File: config.mk
export PLATFORM = ihp-sg13g2
export DESIGN_NAME = successive_approximation_controller
export DESIGN_NICKNAME = d
export VERILOG_FILES = /design/src/rtl/successive_approximation_controller.sv
export SDC_FILE = /design/constraint.sdc
export NUM_CORES = 1
export LEC_CHECK = 0
export ABC_AREA = 0
export BUFFER_PORTS_ARGS = -buffer_cell sg13g2_buf_2
export CORE_MARGIN = 24
export CORE_UTILIZATION = 54
export CTS_CLUSTER_DIAMETER = 80
export DETAILED_ROUTE_END_ITERATION = 8
export PLACE_DENSITY = 0.86
export SLEW_MARGIN = 5
export SYNTH_ARGS = -nofsm -noshare
export SYNTH_HDL_FRONTEND = slang
export SYNTH_SLANG_ARGS = --single-unit
File: constraint.sdc
create_clock -name Clock_In -period 1.2 [get_ports Clock_In]
set_clock_uncertainty 0.15 [all_clocks]
set_input_delay 0.24 -clock Clock_In [delete_from_list [all_inputs] [get_ports Clock_In]]
set_output_delay 0.24 -clock Clock_In [all_outputs]
set_load 0.01 [all_outputs]
File: src/rtl/successive_approximation_controller.sv
// SAR search engine: drives a trial code into an external magnitude comparator and resolves the unknown MSB first.
// Optional build macro SAR_EARLY_EXIT_EN: a valid Equal flag in EVAL finishes the conversion immediately.
module successive_approximation_controller #(
    parameter int unsigned DATA_WIDTH = 8
) (
    input  logic                  Clock_In,
    input  logic                  Reset_In,
    input  logic                  Start_In,
    input  logic                  A_Less_Than_B_In,
    input  logic                  A_Equal_To_B_In,
    input  logic                  A_Greater_Than_B_In,
    output logic [DATA_WIDTH-1:0] Compare_Code_Out,
    output logic [DATA_WIDTH-1:0] Result_Out,
    output logic                  Busy_Out,
    output logic                  Done_Out,
    output logic                  Flag_Error_Out
);

    localparam int unsigned IDX_W = (DATA_WIDTH > 1) ? $clog2(DATA_WIDTH) : 1;
    localparam logic [IDX_W-1:0]      IDX_MSB   = IDX_W'(DATA_WIDTH - 1);
    localparam logic [DATA_WIDTH-1:0] CODE_ONE  = DATA_WIDTH'(1);
    localparam logic [DATA_WIDTH-1:0] CODE_INIT = CODE_ONE << (DATA_WIDTH - 1);

    if (DATA_WIDTH < 2 || DATA_WIDTH > 16) begin : g_bad_width
        $error("successive_approximation_controller: DATA_WIDTH must be 2..16");
    end

    typedef enum logic [1:0] {
        ST_IDLE   = 2'd0,
        ST_SETTLE = 2'd1,
        ST_EVAL   = 2'd2
    } state_e;

    state_e                state_q, state_d;
    logic [DATA_WIDTH-1:0] code_q, code_d;
    logic [IDX_W-1:0]      idx_q, idx_d;
    logic [DATA_WIDTH-1:0] result_q, result_d;
    logic                  busy_q, busy_d;
    logic                  done_q, done_d;
    logic                  err_q, err_d;

    logic [2:0]            flags_c;
    logic                  flags_valid_c;
    logic                  early_exit_c;
    logic [DATA_WIDTH-1:0] resolved_c;

    // Comparator flags are only trusted when exactly one is asserted.
    always_comb begin
        flags_c       = {A_Less_Than_B_In, A_Equal_To_B_In, A_Greater_Than_B_In};
        flags_valid_c = (flags_c == 3'b100) || (flags_c == 3'b010) || (flags_c == 3'b001);
`ifdef SAR_EARLY_EXIT_EN
        early_exit_c  = A_Equal_To_B_In;
`else
        early_exit_c  = 1'b0;
`endif
        resolved_c    = code_q;
        if (A_Greater_Than_B_In) begin
            resolved_c = code_q & ~(CODE_ONE << idx_q);
        end
    end

    always_ff @(posedge Clock_In or posedge Reset_In) begin
        if (Reset_In) begin
            state_q  <= ST_IDLE;
            code_q   <= '0;
            idx_q    <= '0;
            result_q <= '0;
            busy_q   <= 1'b0;
            done_q   <= 1'b0;
            err_q    <= 1'b0;
        end else begin
            state_q  <= state_d;
            code_q   <= code_d;
            idx_q    <= idx_d;
            result_q <= result_d;
            busy_q   <= busy_d;
            done_q   <= done_d;
            err_q    <= err_d;
        end
    end

    always_comb begin
        state_d  = state_q;
        code_d   = code_q;
        idx_d    = idx_q;
        result_d = result_q;
        busy_d   = busy_q;
        done_d   = 1'b0;
        err_d    = err_q;

        case (state_q)
            ST_IDLE: begin
                if (Start_In) begin
                    code_d  = CODE_INIT;
                    idx_d   = IDX_MSB;
                    busy_d  = 1'b1;
                    err_d   = 1'b0;
                    state_d = ST_SETTLE;
                end
            end

            ST_SETTLE: begin
                state_d = ST_EVAL;
            end

            ST_EVAL: begin
                if (!flags_valid_c) begin
                    // Comparator absent, in reset or contradictory: abort with a zero result.
                    result_d = '0;
                    err_d    = 1'b1;
                    done_d   = 1'b1;
                    busy_d   = 1'b0;
                    state_d  = ST_IDLE;
                end else if (early_exit_c || (idx_q == '0)) begin
                    result_d = resolved_c;
                    code_d   = resolved_c;
                    done_d   = 1'b1;
                    busy_d   = 1'b0;
                    state_d  = ST_IDLE;
                end else begin
                    code_d  = resolved_c | (CODE_ONE << (idx_q - IDX_W'(1)));
                    idx_d   = idx_q - IDX_W'(1);
                    state_d = ST_SETTLE;
                end
            end

            default: begin
                state_d = ST_IDLE;
            end
        endcase
    end

    assign Compare_Code_Out = code_q;
    assign Result_Out       = result_q;
    assign Busy_Out         = busy_q;
    assign Done_Out         = done_q;
    assign Flag_Error_Out   = err_q;

endmodule

Word level (Yosys, flattened, before mapping)
Index checks and enable logic that the tools add are counted.

operators by class
  bitwise logic cells = 3
  shift operators = 2
  reduce and logical (&&, ||, !) cells = 10
  equal/unequal tests = 11
  muxes and demuxes = 25
  add/subtract/negate cells = 1

operator list
  operator                                                                count
  8-bit 2-to-1 mux                                                        6
  8-bit case mux with 2 select lines                                      1
  1-bit by 3-bit << shifter with 8-bit output (first input constant)      2
  1-bit 2-to-1 mux                                                        10
  3-bit 2-to-1 mux                                                        3
  3-bit AND reduction                                                     3
  8-bit AND                                                               1
  2-bit != test (second input constant)                                   4
  8-bit NOT                                                               1
  8-bit OR                                                                1
  2-bit case mux with 3 select lines                                      1
  3-bit case mux with 2 select lines                                      1
  1-bit case mux with 2 select lines                                      2
  4-bit AND reduction                                                     1
  3-bit by 1-bit equality test with 1-bit output (second input constant)  1
  3-bit by 2-bit equality test with 1-bit output (second input constant)  1
  3-bit equality test (second input constant)                             1
  3-bit logical NOT                                                       1
  3-bit != test (second input constant)                                   1
  3-bit by 1-bit subtractor with 3-bit output (second input constant)     1
  2-bit by 1-bit equality test with 1-bit output (second input constant)  1
  2-bit equality test (second input constant)                             1
  2-bit logical NOT                                                       1
  1-bit logical OR                                                        2
  other kinds (4)                                                         4

word-level totals
  output and inout port bits = 19
  logic and storage cells = 59
  register bits = 24

Depth between registers and ports, before layout
Gate-level depths: netlist (run 1).

  depth in word-level cells = 8
  mapped depth = 6
  depth with buffers taken out = 4

Worst setup path after synthesis (run 1)
Ideal clock, no wire load.

  kind = flip-flop to flip-flop
  from = register state_q[1]
  to = register result_q[0] (netlist: Result_Out[0])
  data required time = 0.920 ns
  path slack = 0.102 ns
  data arrival time = 0.818 ns
  period minus slack after synthesis = 1.098 ns
  path buffers = 1
  setup time = 0.130 ns
  stages on the path, launching flop included = 6
  path through = dfrbpq_1 > buf_16 > nand2b_2 > nor4_2 > nand4_1 > o21ai_1

between the ends
  longest elaborated chain between the ends = 2

RTL lines
  item                           RTL line  RTL
  start, declared                34        state_e state_q, state_d;
  start signal, assigned         72        state_q <= state_d;
  2-bit equality test            91        case (state_q)
  2-bit AND reduction (no line)  -
  end signal, assigned           75        result_q <= result_d;
  end, declared                  37        logic [DATA_WIDTH-1:0] result_q, result_d;

No other way between the ends.
A chain may end at the register's enable or synchronous reset.

Final worst setup path (run 1)
  from = register state_q[1]
  to = register code_q[1] (netlist: Compare_Code_Out[1])

between the ends
  longest elaborated chain between the ends = 3

RTL lines
  item                                                           RTL line  RTL
  2-bit equality test or 2-bit logical NOT (tied branches)       91
  2-bit != test (no line) or 2-bit nonzero test (tied branches)  -
  3-bit AND reduction (no line)                                  -
  end signal, assigned                                           73        code_q <= code_d;
  end, declared                                                  35        logic [DATA_WIDTH-1:0] code_q, code_d;

Several ways; a longest one is shown, not always the timed one.

==> results of run 1 <==
area by class of cell:
type	instances	area share, %
Clock buffer	5	1.76
Multi-Input combinational cell	85	32.8
Sequential cell	24	45.7
Timing Repair Buffer	49	17.0
Inverter	13	2.75
flip-flops by register name, indices dropped and copies added (netlist names):
name / cells
Done_Out: 1
state_q: 2
Flag_Error_Out: 1
Busy_Out: 1
idx_q: 3
Compare_Code_Out: 8
Result_Out: 8
logic make-up after synthesis:
kind of cell | share of synthesized area [%]
compound gates | 15.9
xor+xnor | 0.655
buf+inv | 8.85
flops | 53.1
mux | 0.819
simple gates | 20.7
power breakdown:
part / switching [mW] / internal (mW) / total (mW)
clock: 0.158 / 0.0835 / 0.241
combinational: 0.297 / 0.223 / 0.520
sequential: 0.0974 / 1.25 / 1.34
layout by cell type (no fill, tap or decap), types with 3 or more instances in the layout:
master,instances
o21ai_1,20
a22oi_1,6
buf_2,32
nand2b_1,4
a21o_1,5
buf_1,20
inv_1,13
nand2_1,5
nand3_1,16
dfrbpq_1,24
nor2_1,7
a21oi_1,3
metal layers:
layer	wire, um	share of wire [%]	GRT usage [%]	up-vias
Metal5	0	0	0	-
Metal2	2540	55	14.5	515
Metal4	177	3.8	0.267	0
Metal3	1920	41	7.39	37
Metal1	-	-	-	563
worst max path at each step:
stage / to / slack [ps]
finish: Compare_Code_Out[1] / 50
global route: Compare_Code_Out[7] / -20
CTS: Compare_Code_Out[1] / 80
detailed placement: Compare_Code_Out[3] / -50
global placement: idx_q[0] / 20
floorplan: Result_Out[0] / 100
critical path: cells and delay by family, from the launching register on:
kind	cells	cell delay [ps]
flops	1	270
compound gates	1	70
simple gates	3	520
==> metrics list, run 1 <==
- Final setup margin: between 50 and 60 ps
- dfrbpq_1 is the most common cell in the netlist.
* Clock latency at the later pin of the worst-skew pair: 200 ps
- Proportion of netlist area held by the largest area contributor: between 50 and 60%
* Worst-path cell with the longest stage delay: dfrbpq_1
- Cell Area, Synth: between 2000 and 2500 um^2
* Worst Setup Path Type: register to register
* Post-route setup TNS: 0 ps
- Average routed wire per standard cell: between 20 and 30 um
- For this run, the leading register cell type out of synthesis is dfrbpq_1.
- Distinct cells, synth: 29
- Wire length of the first global-routing pass: approximately 7300 um
* Multi-input combinational cell area: between 800 and 900 um^2
* Hold Slack: 146 ps
* Seq/Total Area, Yosys: 53.1%
* Post-Synthesis Cells: roughly 130
- Routability-driven placement finished with a final weighted congestion of roughly 0.54.
- Slew at the pin with the worst max-slew slack: 237 ps
- In this run the most critical hold path is launched from A_Greater_Than_B_In.
- Cells with a size suffix above 1 make up about 22% of the layout.
- During tapcell insertion the tool placed 0 well taps.
- Entering global routing, the biggest net connects 9 pins.
* Full die area: between 10,000 and 15,000 um^2
- After detailed routing, the number of remaining DRC violations is 0.
- The count of cells in the finished layout, fillers not included, comes to around 180.
* Final-layout fill cell count: roughly 210
- Registers take ~1200 um^2.
* Horizontal die dimension: 112 um
- Vias after detailed routing: approximately 1.1k
* Post-CTS Repair Setup Buffers: 0
- The H-tree was split into 2 levels.
- Top cell type by total area after synthesis: dfrbpq_1
* Buffer depth of the longest clock path: 2
* Flop-to-flop setup slack: between 50 and 60 ps
* Endpoint type of the worst setup path: register
* Arrival time at the worst endpoint: around 1100 ps
- Setup repair after global routing could not meet its margin everywhere.
- Of all nets on the critical path, the largest fanout is 8.
- Fraction of the core area covered by cells at the end of the flow: around 67%
- Outcome: complete, no violations
- The number of antenna diodes in the final layout is 0.
- Clock transition at the registers of the reported paths: 60 ps
- Global route overflow: 0
- Flops & latches, synth: 24
- Clock tree from TritonCTS: done
- Final-report max-slew violation count: 0
- Largest stage delay on the critical path: 270 ps
- Nature of the critical path startpoint: register
- The startpoint identified for the worst register-to-register timing path is state_q[1].
* Post-place setup slack: -53.8 ps
* Number of port buffers: 24
* CTS buffer count: 5
* Sinks on Clock Net: 24
- Via-to-Cell Ratio: 6.34
- The final-report hold violation count came to 0.
* Post-Synthesis Net Count: ~130
- Final HPWL DP: roughly 3700 um
- Finish-stage setup viols: 0
- The final layout contains routed wiring with a total length of 4630 um.
- Synth area leaders: dfrbpq_1 53%, o21ai_1 8.2%, nand3_1 6.6%
- Endpoint of the worst hold-timing path: Result_Out[0]
- End of the worst register-to-register path: Compare_Code_Out[1]
- The number of antenna violations at the first check in global routing was 0.
* Count of TritonRoute iterations in the first routing pass: 4
- In this run the vertical extent of the chip is about 110 um.
- In this run the static leakage power is 90.7 nW.
* Aggregate global-route resource usage: 5.30%
- The worst path uses a little over nine tenths of the clock period.
- The max-fanout violation count is 0.
* Area growth from synthesis to layout: 16.1%
- The most critical setup path has its startpoint at state_q[1].
- The initial utilization of the core area, before any placement, comes to 57.4%.
- Along the worst hold path, the cell count comes to 4.
- Num ports: 25
* Synthesis warning total: 1
- After floorplanning, the core was sized to cover slightly below 4000 um^2.
- Max-Slew Margin vs Limit: between 90% and 100%
* # rows: 16
- Post-route cell area: about 2600 um^2
- Min-delay worst type: input pin to register
- Averaged over all synthesized cells, the footprint is about 17 um^2.
- Highest clock rate: slightly below 900 MHz
* Required time worst endpoint: between 1000 and 1500 ps
- Cell chain of the critical path: nor2b_2 -> nand4_1 -> nand3_1 -> a22oi_1
* Inst Count DP: approximately 170
- Drt initial violations: 94
* Hold buffer count at CTS: 0
- In this run, post-CTS repair resized a total of 0 instances.
- Dividing total power by cell area gives a power density of between 800 and 900 nW/um^2.
* Most frequent cells after synthesis: 24 x dfrbpq_1, 20 x o21ai_1, 16 x nand3_1, 13 x inv_1, 7 x nor2_1
- Via count of the first global-routing pass: 1,151
- The tool flagged a number of max-cap violations equal to 0.
* Final Critical Period: between 1000 and 1500 ps
- The detail route stage leaves a number of antenna-violating nets equal to 0.
* Worst vdd rail ir drop: 4.69 mV
* Cell area after placement: roughly 2500 um^2
- Summing internal, switching and leakage power gives 2.11 mW.
* Root Buffer Master: buf_2
- For the worst flop-to-flop path, the logic depth is 4.
* Final Net Count: ~180
Power figures use the tool's default switching activity.
==> inputs of run 2 (changes only) <==
--- a/config.mk
+++ b/config.mk
@@ -9,9 +9,10 @@
 export BUFFER_PORTS_ARGS = -buffer_cell sg13g2_buf_2
 export CORE_MARGIN = 24
 export CORE_UTILIZATION = 54
+export CTS_BUF_LIST = sg13g2_buf_16
 export CTS_CLUSTER_DIAMETER = 80
 export DETAILED_ROUTE_END_ITERATION = 8
-export PLACE_DENSITY = 0.86
+export PLACE_DENSITY = 0.8
 export SLEW_MARGIN = 5
 export SYNTH_ARGS = -nofsm -noshare
 export SYNTH_HDL_FRONTEND = slang
==> metrics list, run 2 (synthesized netlist as in run 1, its figures left out) <==
- Hold buffer count at CTS: 0 (unchanged)
- The setup TNS is 0 ps (unchanged).
- Wire length of the first global-routing pass: 6890 um (-5.1%)
* Final Critical Period: 1130 ps (-15.3 ps)
- The worst-skew pair later-pin latency is 130 ps (-70 ps).
- Initial antenna violation count: 0 (unchanged)
- Worst vdd rail ir drop: 4.15 mV (-12%)
* Initial standard-cell utilization of the core: 57.4% (unchanged)
- The library cell used most frequently in the layout, excluding fill and tap cells, is buf_2.
- Slew at the pin with the worst max-slew slack: 250 ps (+12.3 ps)
* Core box area: 3860 um^2 (unchanged)
- Endpoint type of the worst setup path: register
- Final hold viol count: 0 (unchanged)
- Number of port buffers: 24 (unchanged)
- The total wire length came to 4200 um (-9.4%).
- The number of global-route vias before repair is 1,155 (+0.35%).
- The tightest slew margin relative to the limit was 90.0% (-0.49 points).
- The I/O pin count is 25 (unchanged).
- The timing-limited maximum frequency was 885 MHz (+1.4%).
- Endpoint of the worst hold-timing path: Result_Out[5]
- CTS buffer count: 5 (unchanged)
* Final HPWL DP: 3340 um (-9.7%)
- Post-detailed-route DRC marker count: 0 (unchanged)
- Aggregate global-route resource usage: 4.97% (-0.33 points)
* Full die area: 12,600 um^2 (unchanged)
* Required time worst endpoint: 1050 ps (-70 ps)
- Setup repair after global routing missed its margin: no
- The number of well-tap cells placed was 0 (unchanged).
* Fraction of the core area covered by cells at the end of the flow: 70.0% (+3.4 points)
- # H-tree levels: 2 (unchanged)
* Root Buffer Master: buf_16
* Hold_sp: Result_Out[5]
- Outcome: complete, no violations
- STA classifies the critical path startpoint as a register.
- Clock transition at the registers of the reported paths: 20 ps (-40 ps)
- The number of stages on the worst hold path was 2 (-2).
- From synthesis to final layout, the design area changed by 22.0%.
- The max-slew violation count is 0 (unchanged).
* Total power: 2.68 mW (+27%)
- Commonest cells after routing, fill and taps aside: 29 x buf_2, 24 x dfrbpq_1, 20 x o21ai_1
- Vias after detailed routing: 1,096 (-1.7%)
- Final Net Count: 181 (-1.6%)
- Via-to-Cell Ratio: 6.34 (about the same)
* Post-CTS Resized: 0 (unchanged)
- Worst Setup Path Type: register to register
* Global placement routability congestion: 0.524 (-3.1%)
- The number of nets with antenna violations after routing was 0 (unchanged).
- Drt initial violations: 110 (+17%)
* Launching point of the worst reg2reg path: state_q[1]
- Total inserted antenna cells: 0 (unchanged)
- Max-cap violation count: 0 (unchanged)
* Die boundary height: 112 um (unchanged)
- Finish-stage setup viols: 0 (unchanged)
- The share of the clock period used by the worst path after layout is 94.2% (-1.3 points).
* Min-delay worst type: register to register
- The number of detailed-route iterations in the first pass was 4 (unchanged).
* Buffer depth of the longest clock path: 2 (unchanged)
* Post-CTS Repair Setup Buffers: 0 (unchanged)
- Pleak: 89.5 nW (-1.4%)
- The placement-stage cell area was 2480 um^2 (-2.0%).
* Post-route cell area: 2700 um^2 (+5.1%)
- The largest fanout on the critical path is 8 (unchanged).
- TritonCTS built the clock tree.
* Sinks on Clock Net: 24 (unchanged)
- Hold Slack: 145 ps (-1.48 ps)
- Max-fanout violation count: 0 (unchanged)
- The post-detailed-route wirelength per cell is 24.3 um (-7.8%).
* Number of cell instances on the worst register-to-register path: 5 (+1)
- End of the worst register-to-register path: Flag_Error_Out
* Horizontal die dimension: 112 um (unchanged)
* # rows: 16 (unchanged)
- The power density over the cells is 993 nW/um^2 (+21%).
- Global route overflow: 0 (unchanged)
- The pin count of the biggest net entering global routing was 9 (unchanged).
* Flop-to-flop setup slack: 70 ps (+20 ps)
- Share of final-layout standard cells stronger than drive strength 1: 22.5% (+0.38 points)
- Arrival time at the worst endpoint: 980 ps (-90 ps)
run 2: cell types whose count changed in the layout (fill, tap and decap cells not counted), sizes merged:
cell,delta
buf,-3
run 2: area by class of cell:
type | instances | area [um^2]
Sequential cell | 24 | 1180
Inverter | 13 | 70.8
Fill cell | 188 | 1160
Timing Repair Buffer | 46 | 386
Multi-Input combinational cell | 85 | 844
Clock buffer | 5 | 227
run 2: how the worst max path moves through the flow:
stage                    startpoint                  end  slack, ps
floorplan                state_q[1]        Result_Out[0]        100
global placement    A_Equal_To_B_In             idx_q[0]        -20
detailed placement  A_Equal_To_B_In  Compare_Code_Out[3]        -30
CTS                      state_q[1]       Flag_Error_Out         70
global route             state_q[1]       Flag_Error_Out          6
finish                   state_q[1]       Flag_Error_Out         70
run 2: routing by layer:
| layer | routed length (um) | vias up | track usage (%) |
|---|---|---|---|
| Metal1 | - | 563 | - |
| Metal2 | 2170 | 498 | 12.8 |
| Metal3 | 1860 | 35 | 7.71 |
| Metal4 | 165 | 0 | 0 |
| Metal5 | 0 | - | 0 |
run 2: stage by stage:
stage | instances | worst slack [ps]
after detailed placement | 168 | -27.8
after floorplan | 128 | 102
after global placement | 168 | -17.7
after CTS | 173 | 73.2
after global routing | 173 | 6.18
final | 173 | 70.1
run 2: worst max-delay path, cell delays in order, from the launching register on:
cell	delay, ps
dfrbpq_1	240
buf_2	140
or2_1	200
buf_1	140
nand2_1	70
o21ai_1	50
run 2: power breakdown:
| part | internal (mW) | switching [mW] |
|---|---|---|
| Combinational | 0.221 | 0.297 |
| Clock | 0.606 | 0.219 |
| Sequential | 1.26 | 0.0813 |
| Total | 2.09 | 0.597 |
==> inputs of run 3 (changes only) <==
--- a/config.mk
+++ b/config.mk
@@ -5,14 +5,15 @@
 export SDC_FILE = /design/constraint.sdc
 export NUM_CORES = 1
 export LEC_CHECK = 0
-export ABC_AREA = 0
+export ABC_AREA = 1
+export ABC_CLOCK_PERIOD_IN_PS = 1200
 export BUFFER_PORTS_ARGS = -buffer_cell sg13g2_buf_2
 export CORE_MARGIN = 24
 export CORE_UTILIZATION = 54
 export CTS_BUF_LIST = sg13g2_buf_16
 export CTS_CLUSTER_DIAMETER = 80
 export DETAILED_ROUTE_END_ITERATION = 8
-export PLACE_DENSITY = 0.8
+export PLACE_DENSITY = 0.79
 export SLEW_MARGIN = 5
 export SYNTH_ARGS = -nofsm -noshare
 export SYNTH_HDL_FRONTEND = slang
==> metrics list, run 3 <==
- Outcome: complete, no violations
- The I/O pin count came to 25 (unchanged).
- The worst setup path is captured at a register.
- The number of inserted diodes came to 0 (unchanged).
* Arrival time at the worst endpoint: 1020 ps (+40 ps)
- The average cell area after synthesis is 14.4 um^2 (-17%).
* Worst Setup Path Type: register to register
- Sw Share: 24.7% (+2.4 points)
- The summed area of non-filler cells in the final layout is 2840 um^2 (+5.2%).
- Final hold viol count: 0 (unchanged)
- Global route overflow: 0 (unchanged)
* Most common cell on crit path: buf_1
- The setup TNS is 0 ps (unchanged).
- The actual slew at the worst max-slew pin is 236 ps (-13.3 ps).
* Final setup margin: 38.5 ps (-31.6 ps)
* Count of TritonRoute iterations in the first routing pass: 4 (unchanged)
- The biggest area contributor in the post-synthesis netlist is dfrbpq_1.
* Buffer depth of the longest clock path: 2 (unchanged)
- STA classifies the critical path startpoint as a register.
- Wire length of the first global-routing pass: 6970 um (+1.1%)
- Metal3 wire len: 1940 um (+4.0%)
- The number of standard cells after synthesis is 158 (+23%).
- The placement-stage cell area was 2530 um^2 (+2.3%).
- The initial cell density of the core is 57.9% (+0.49 points).
* Synthesis warning total: 1 (unchanged)
- Vias after detailed routing: 1,205 (+9.9%)
- Most frequent cells after synthesis: 60 x nand2_1, 24 x dfrbpq_1, 21 x nand3_1, 12 x inv_1
* Clock transition at the registers of the reported paths: 20 ps (about the same)
* Leading cell type by number of instances after synthesis: nand2_1
- Via-to-Cell Ratio: 5.85 (-7.7%)
- Antenna-violating nets left: 0 (unchanged)
* Max-cap violation count: 0 (unchanged)
- Switching power total: 0.720 mW (+20%)
- Distinct cells, synth: 19 (-34%)
- The kind of cell with the highest combined delay along the critical path is buffers and inverters.
- The number of nets produced by synthesis came to 164 (+22%).
- The final count of negative-setup-slack endpoints came to 0 (unchanged).
- Required time worst endpoint: 1060 ps (about the same)
- The buffer and inverter count on the worst path was 5 (+3).
- Die boundary height: 113 um (+0.67%)
- Seq/Total Area, Yosys: 51.8% (-1.2 points)
- The biggest cell delay along the critical path came to 180 ps (-60 ps).
- Pwr dens: 1030 nW/um^2 (+3.3%)
- The max-slew violation count is 0 (unchanged).
* Pleak: 88.9 nW (-0.65%)
- The area growth from synthesis to layout is 25.4%.
* Clock latency at the later pin of the worst-skew pair: 130 ps (about the same)
- Walking the worst path, the cells encountered are inv_4 -> nand2_2 -> inv_2 -> nand3_1 -> buf_1 -> buf_1 -> buf_1 -> nand3_1 -> nand2_1.
- The proportion of power drawn by flip-flops and latches is 48.5% (-1.5 points).
* Sinks on Clock Net: 24 (unchanged)
- Number of standard cells in the layout, taps in and fillers out: 206 (+19%)
* Crit-path max FO: 5 (-3)
* Min-delay worst type: register to register
* Leading cell type in the layout, fill and taps excluded: nand2_1
- The pin count of the biggest net entering global routing is 9 (unchanged).
- The number of well-tap cells placed is 0 (unchanged).
- # H-tree levels: 2 (unchanged)
- Average routed wire per standard cell: 21.5 um (-12%)
- The total core area is 3920 um^2 (+1.5%).
* WL final: 4420 um (+5.3%)
* Total power: 2.92 mW (+8.7%)
- Worst-path cell with the longest stage delay: dfrbpq_1
- The max-fanout violation count was 0 (unchanged).
* Top layer used by detailed routing: Metal4
* Int Pwr: 2.20 mW (+5.3%)
- For this run, the leading register cell type out of synthesis is dfrbpq_1.
- The number of global-route vias before repair is 1,142 (-1.1%).
- The combined area of all synthesized cells was 2270 um^2 (+2.4%).
- Clock tree from TritonCTS: done
* Proportion of netlist area held by the largest area contributor: 51.8% (-1.2 points)
- Final HPWL DP: 3490 um (+4.6%)
- Period utilization: 96.8% (+2.6 points)
- In the layout the commonest cells are 60 x nand2_1, 26 x buf_2, 24 x dfrbpq_1.
- The minimum clock period after layout was 1160 ps (+31.6 ps).
* Initial antenna violation count: 0 (unchanged)
* Clk pwr share: 28.3% (-2.4 points)
* # rows: 16 (unchanged)
* Post-detailed-route DRC marker count: 0 (unchanged)
* Highest clock rate: 861 MHz (-2.7%)
- Worst vdd rail ir drop: 11.2 mV (+170%)
* Final Net Count: 214 (+18%)
* Hold Slack: 126 ps (-18.1 ps)
* Root Buffer Master: buf_16
* Post-place setup slack: -85.5 ps (-57.6 ps)
- Synth area leaders: dfrbpq_1 52%, nand2_1 19%, nand3_1 8.4%
- Number of port buffers: 24 (unchanged)
* Global placement routability congestion: 0.523 (-0.29%)
- The initial DRC count is 150 (+36%).
- The utilization of the core after routing came to 72.5% (+2.5 points).
- The tightest slew margin relative to the limit was 90.6% (+0.53 points).
- The portion of total power attributed to combinational logic came to 23.1% (+3.8 points).
- Horizontal die dimension: 113 um (+0.67%)
* Full die area: 12,700 um^2 (+1.4%)
- The number of buffers added by the clock tree synthesis step was 5 (unchanged).
- The total Metal4 wirelength after detailed routing was 179 um (+8.5%).
* Flops & latches, synth: 24 (unchanged)
* Post-route Metal2 wirelength: 2300 um (+6.1%)
* Aggregate global-route resource usage: 5.07% (+0.094 points)
- Share of final-layout standard cells stronger than drive strength 1: 19.9% (-2.6 points)
- Inst Count DP: 190 (+13%)
==> run 3: cell count changes after synthesis, moves of 3 or more <==
cell      delta
nand3_1      +5
nand2b_1     +4
a22oi_1      -6
o21ai_1     -17
nand2_1     +55
a21o_1       -5
nand2_2      +3
a21oi_1      +5
==> run 3: worst register-to-register path: cells and delay by family (launching register included) <==
family,cells,stage delay (ps)
buf+inv,5,390
simple gates,4,300
flops,1,180
==> run 3: path summary, 6_finish.rpt <==
check | slack [ps] | startpoint | end | cells past startpoint
worst max-delay path | 40 | state_q[0] | Compare_Code_Out[5] | 9
worst min-delay path | 130 | state_q[0] | state_q[1] | 2
worst max register to register | 40 | state_q[0] | Compare_Code_Out[5] | 9
worst min register to register | 130 | state_q[0] | state_q[1] | 2
max in group asynchronous | 390 | Reset_In | Compare_Code_Out[2] | 3
min in group asynchronous | 200 | Reset_In | state_q[1] | 2
==> run 3: per-layer routing <==
layer	vias up	global-route usage (%)
Metal3	46	7.42
Metal5	-	0
Metal2	543	13.6
Metal4	0	0
Metal1	616	-
==> run 3: power by group through the flow <==
stage / sequential [mW] / combinational (mW) / clock [mW]
2_1_floorplan: 1.42 / 0.397 / 0
3_3_place_gp: 1.42 / 0.607 / 0
3_5_place_dp: 1.42 / 0.625 / 0
4_1_cts: 1.42 / 0.636 / 0.836
5_1_grt: 1.43 / 0.761 / 0.864
6_report: 1.42 / 0.675 / 0.826
==> run 3: what timing repair did <==
item                       CTS  global route
resized for setup            0             1
setup endpoints to repair    8            17
setup buffers                3             8
pin swaps                    2             5
hold buffers                 0             0
==> run 3: cells by family after synthesis <==
group | Yosys count | share of synthesized area [%]
AOI/OAI and AO/OA | 12 | 5.04
and+or+nand+nor | 102 | 36.2
buffers and inverters | 20 | 6.96
DFF | 24 | 51.8
==> run 3: area by class of cell <==
type / instances / area (um^2)
inverters: 15 / 94.3
flip-flops and latches: 24 / 1180
repair buffers: 48 / 412
fillers: 174 / 1080
clock buffers: 5 / 227
multi-input cells: 114 / 934
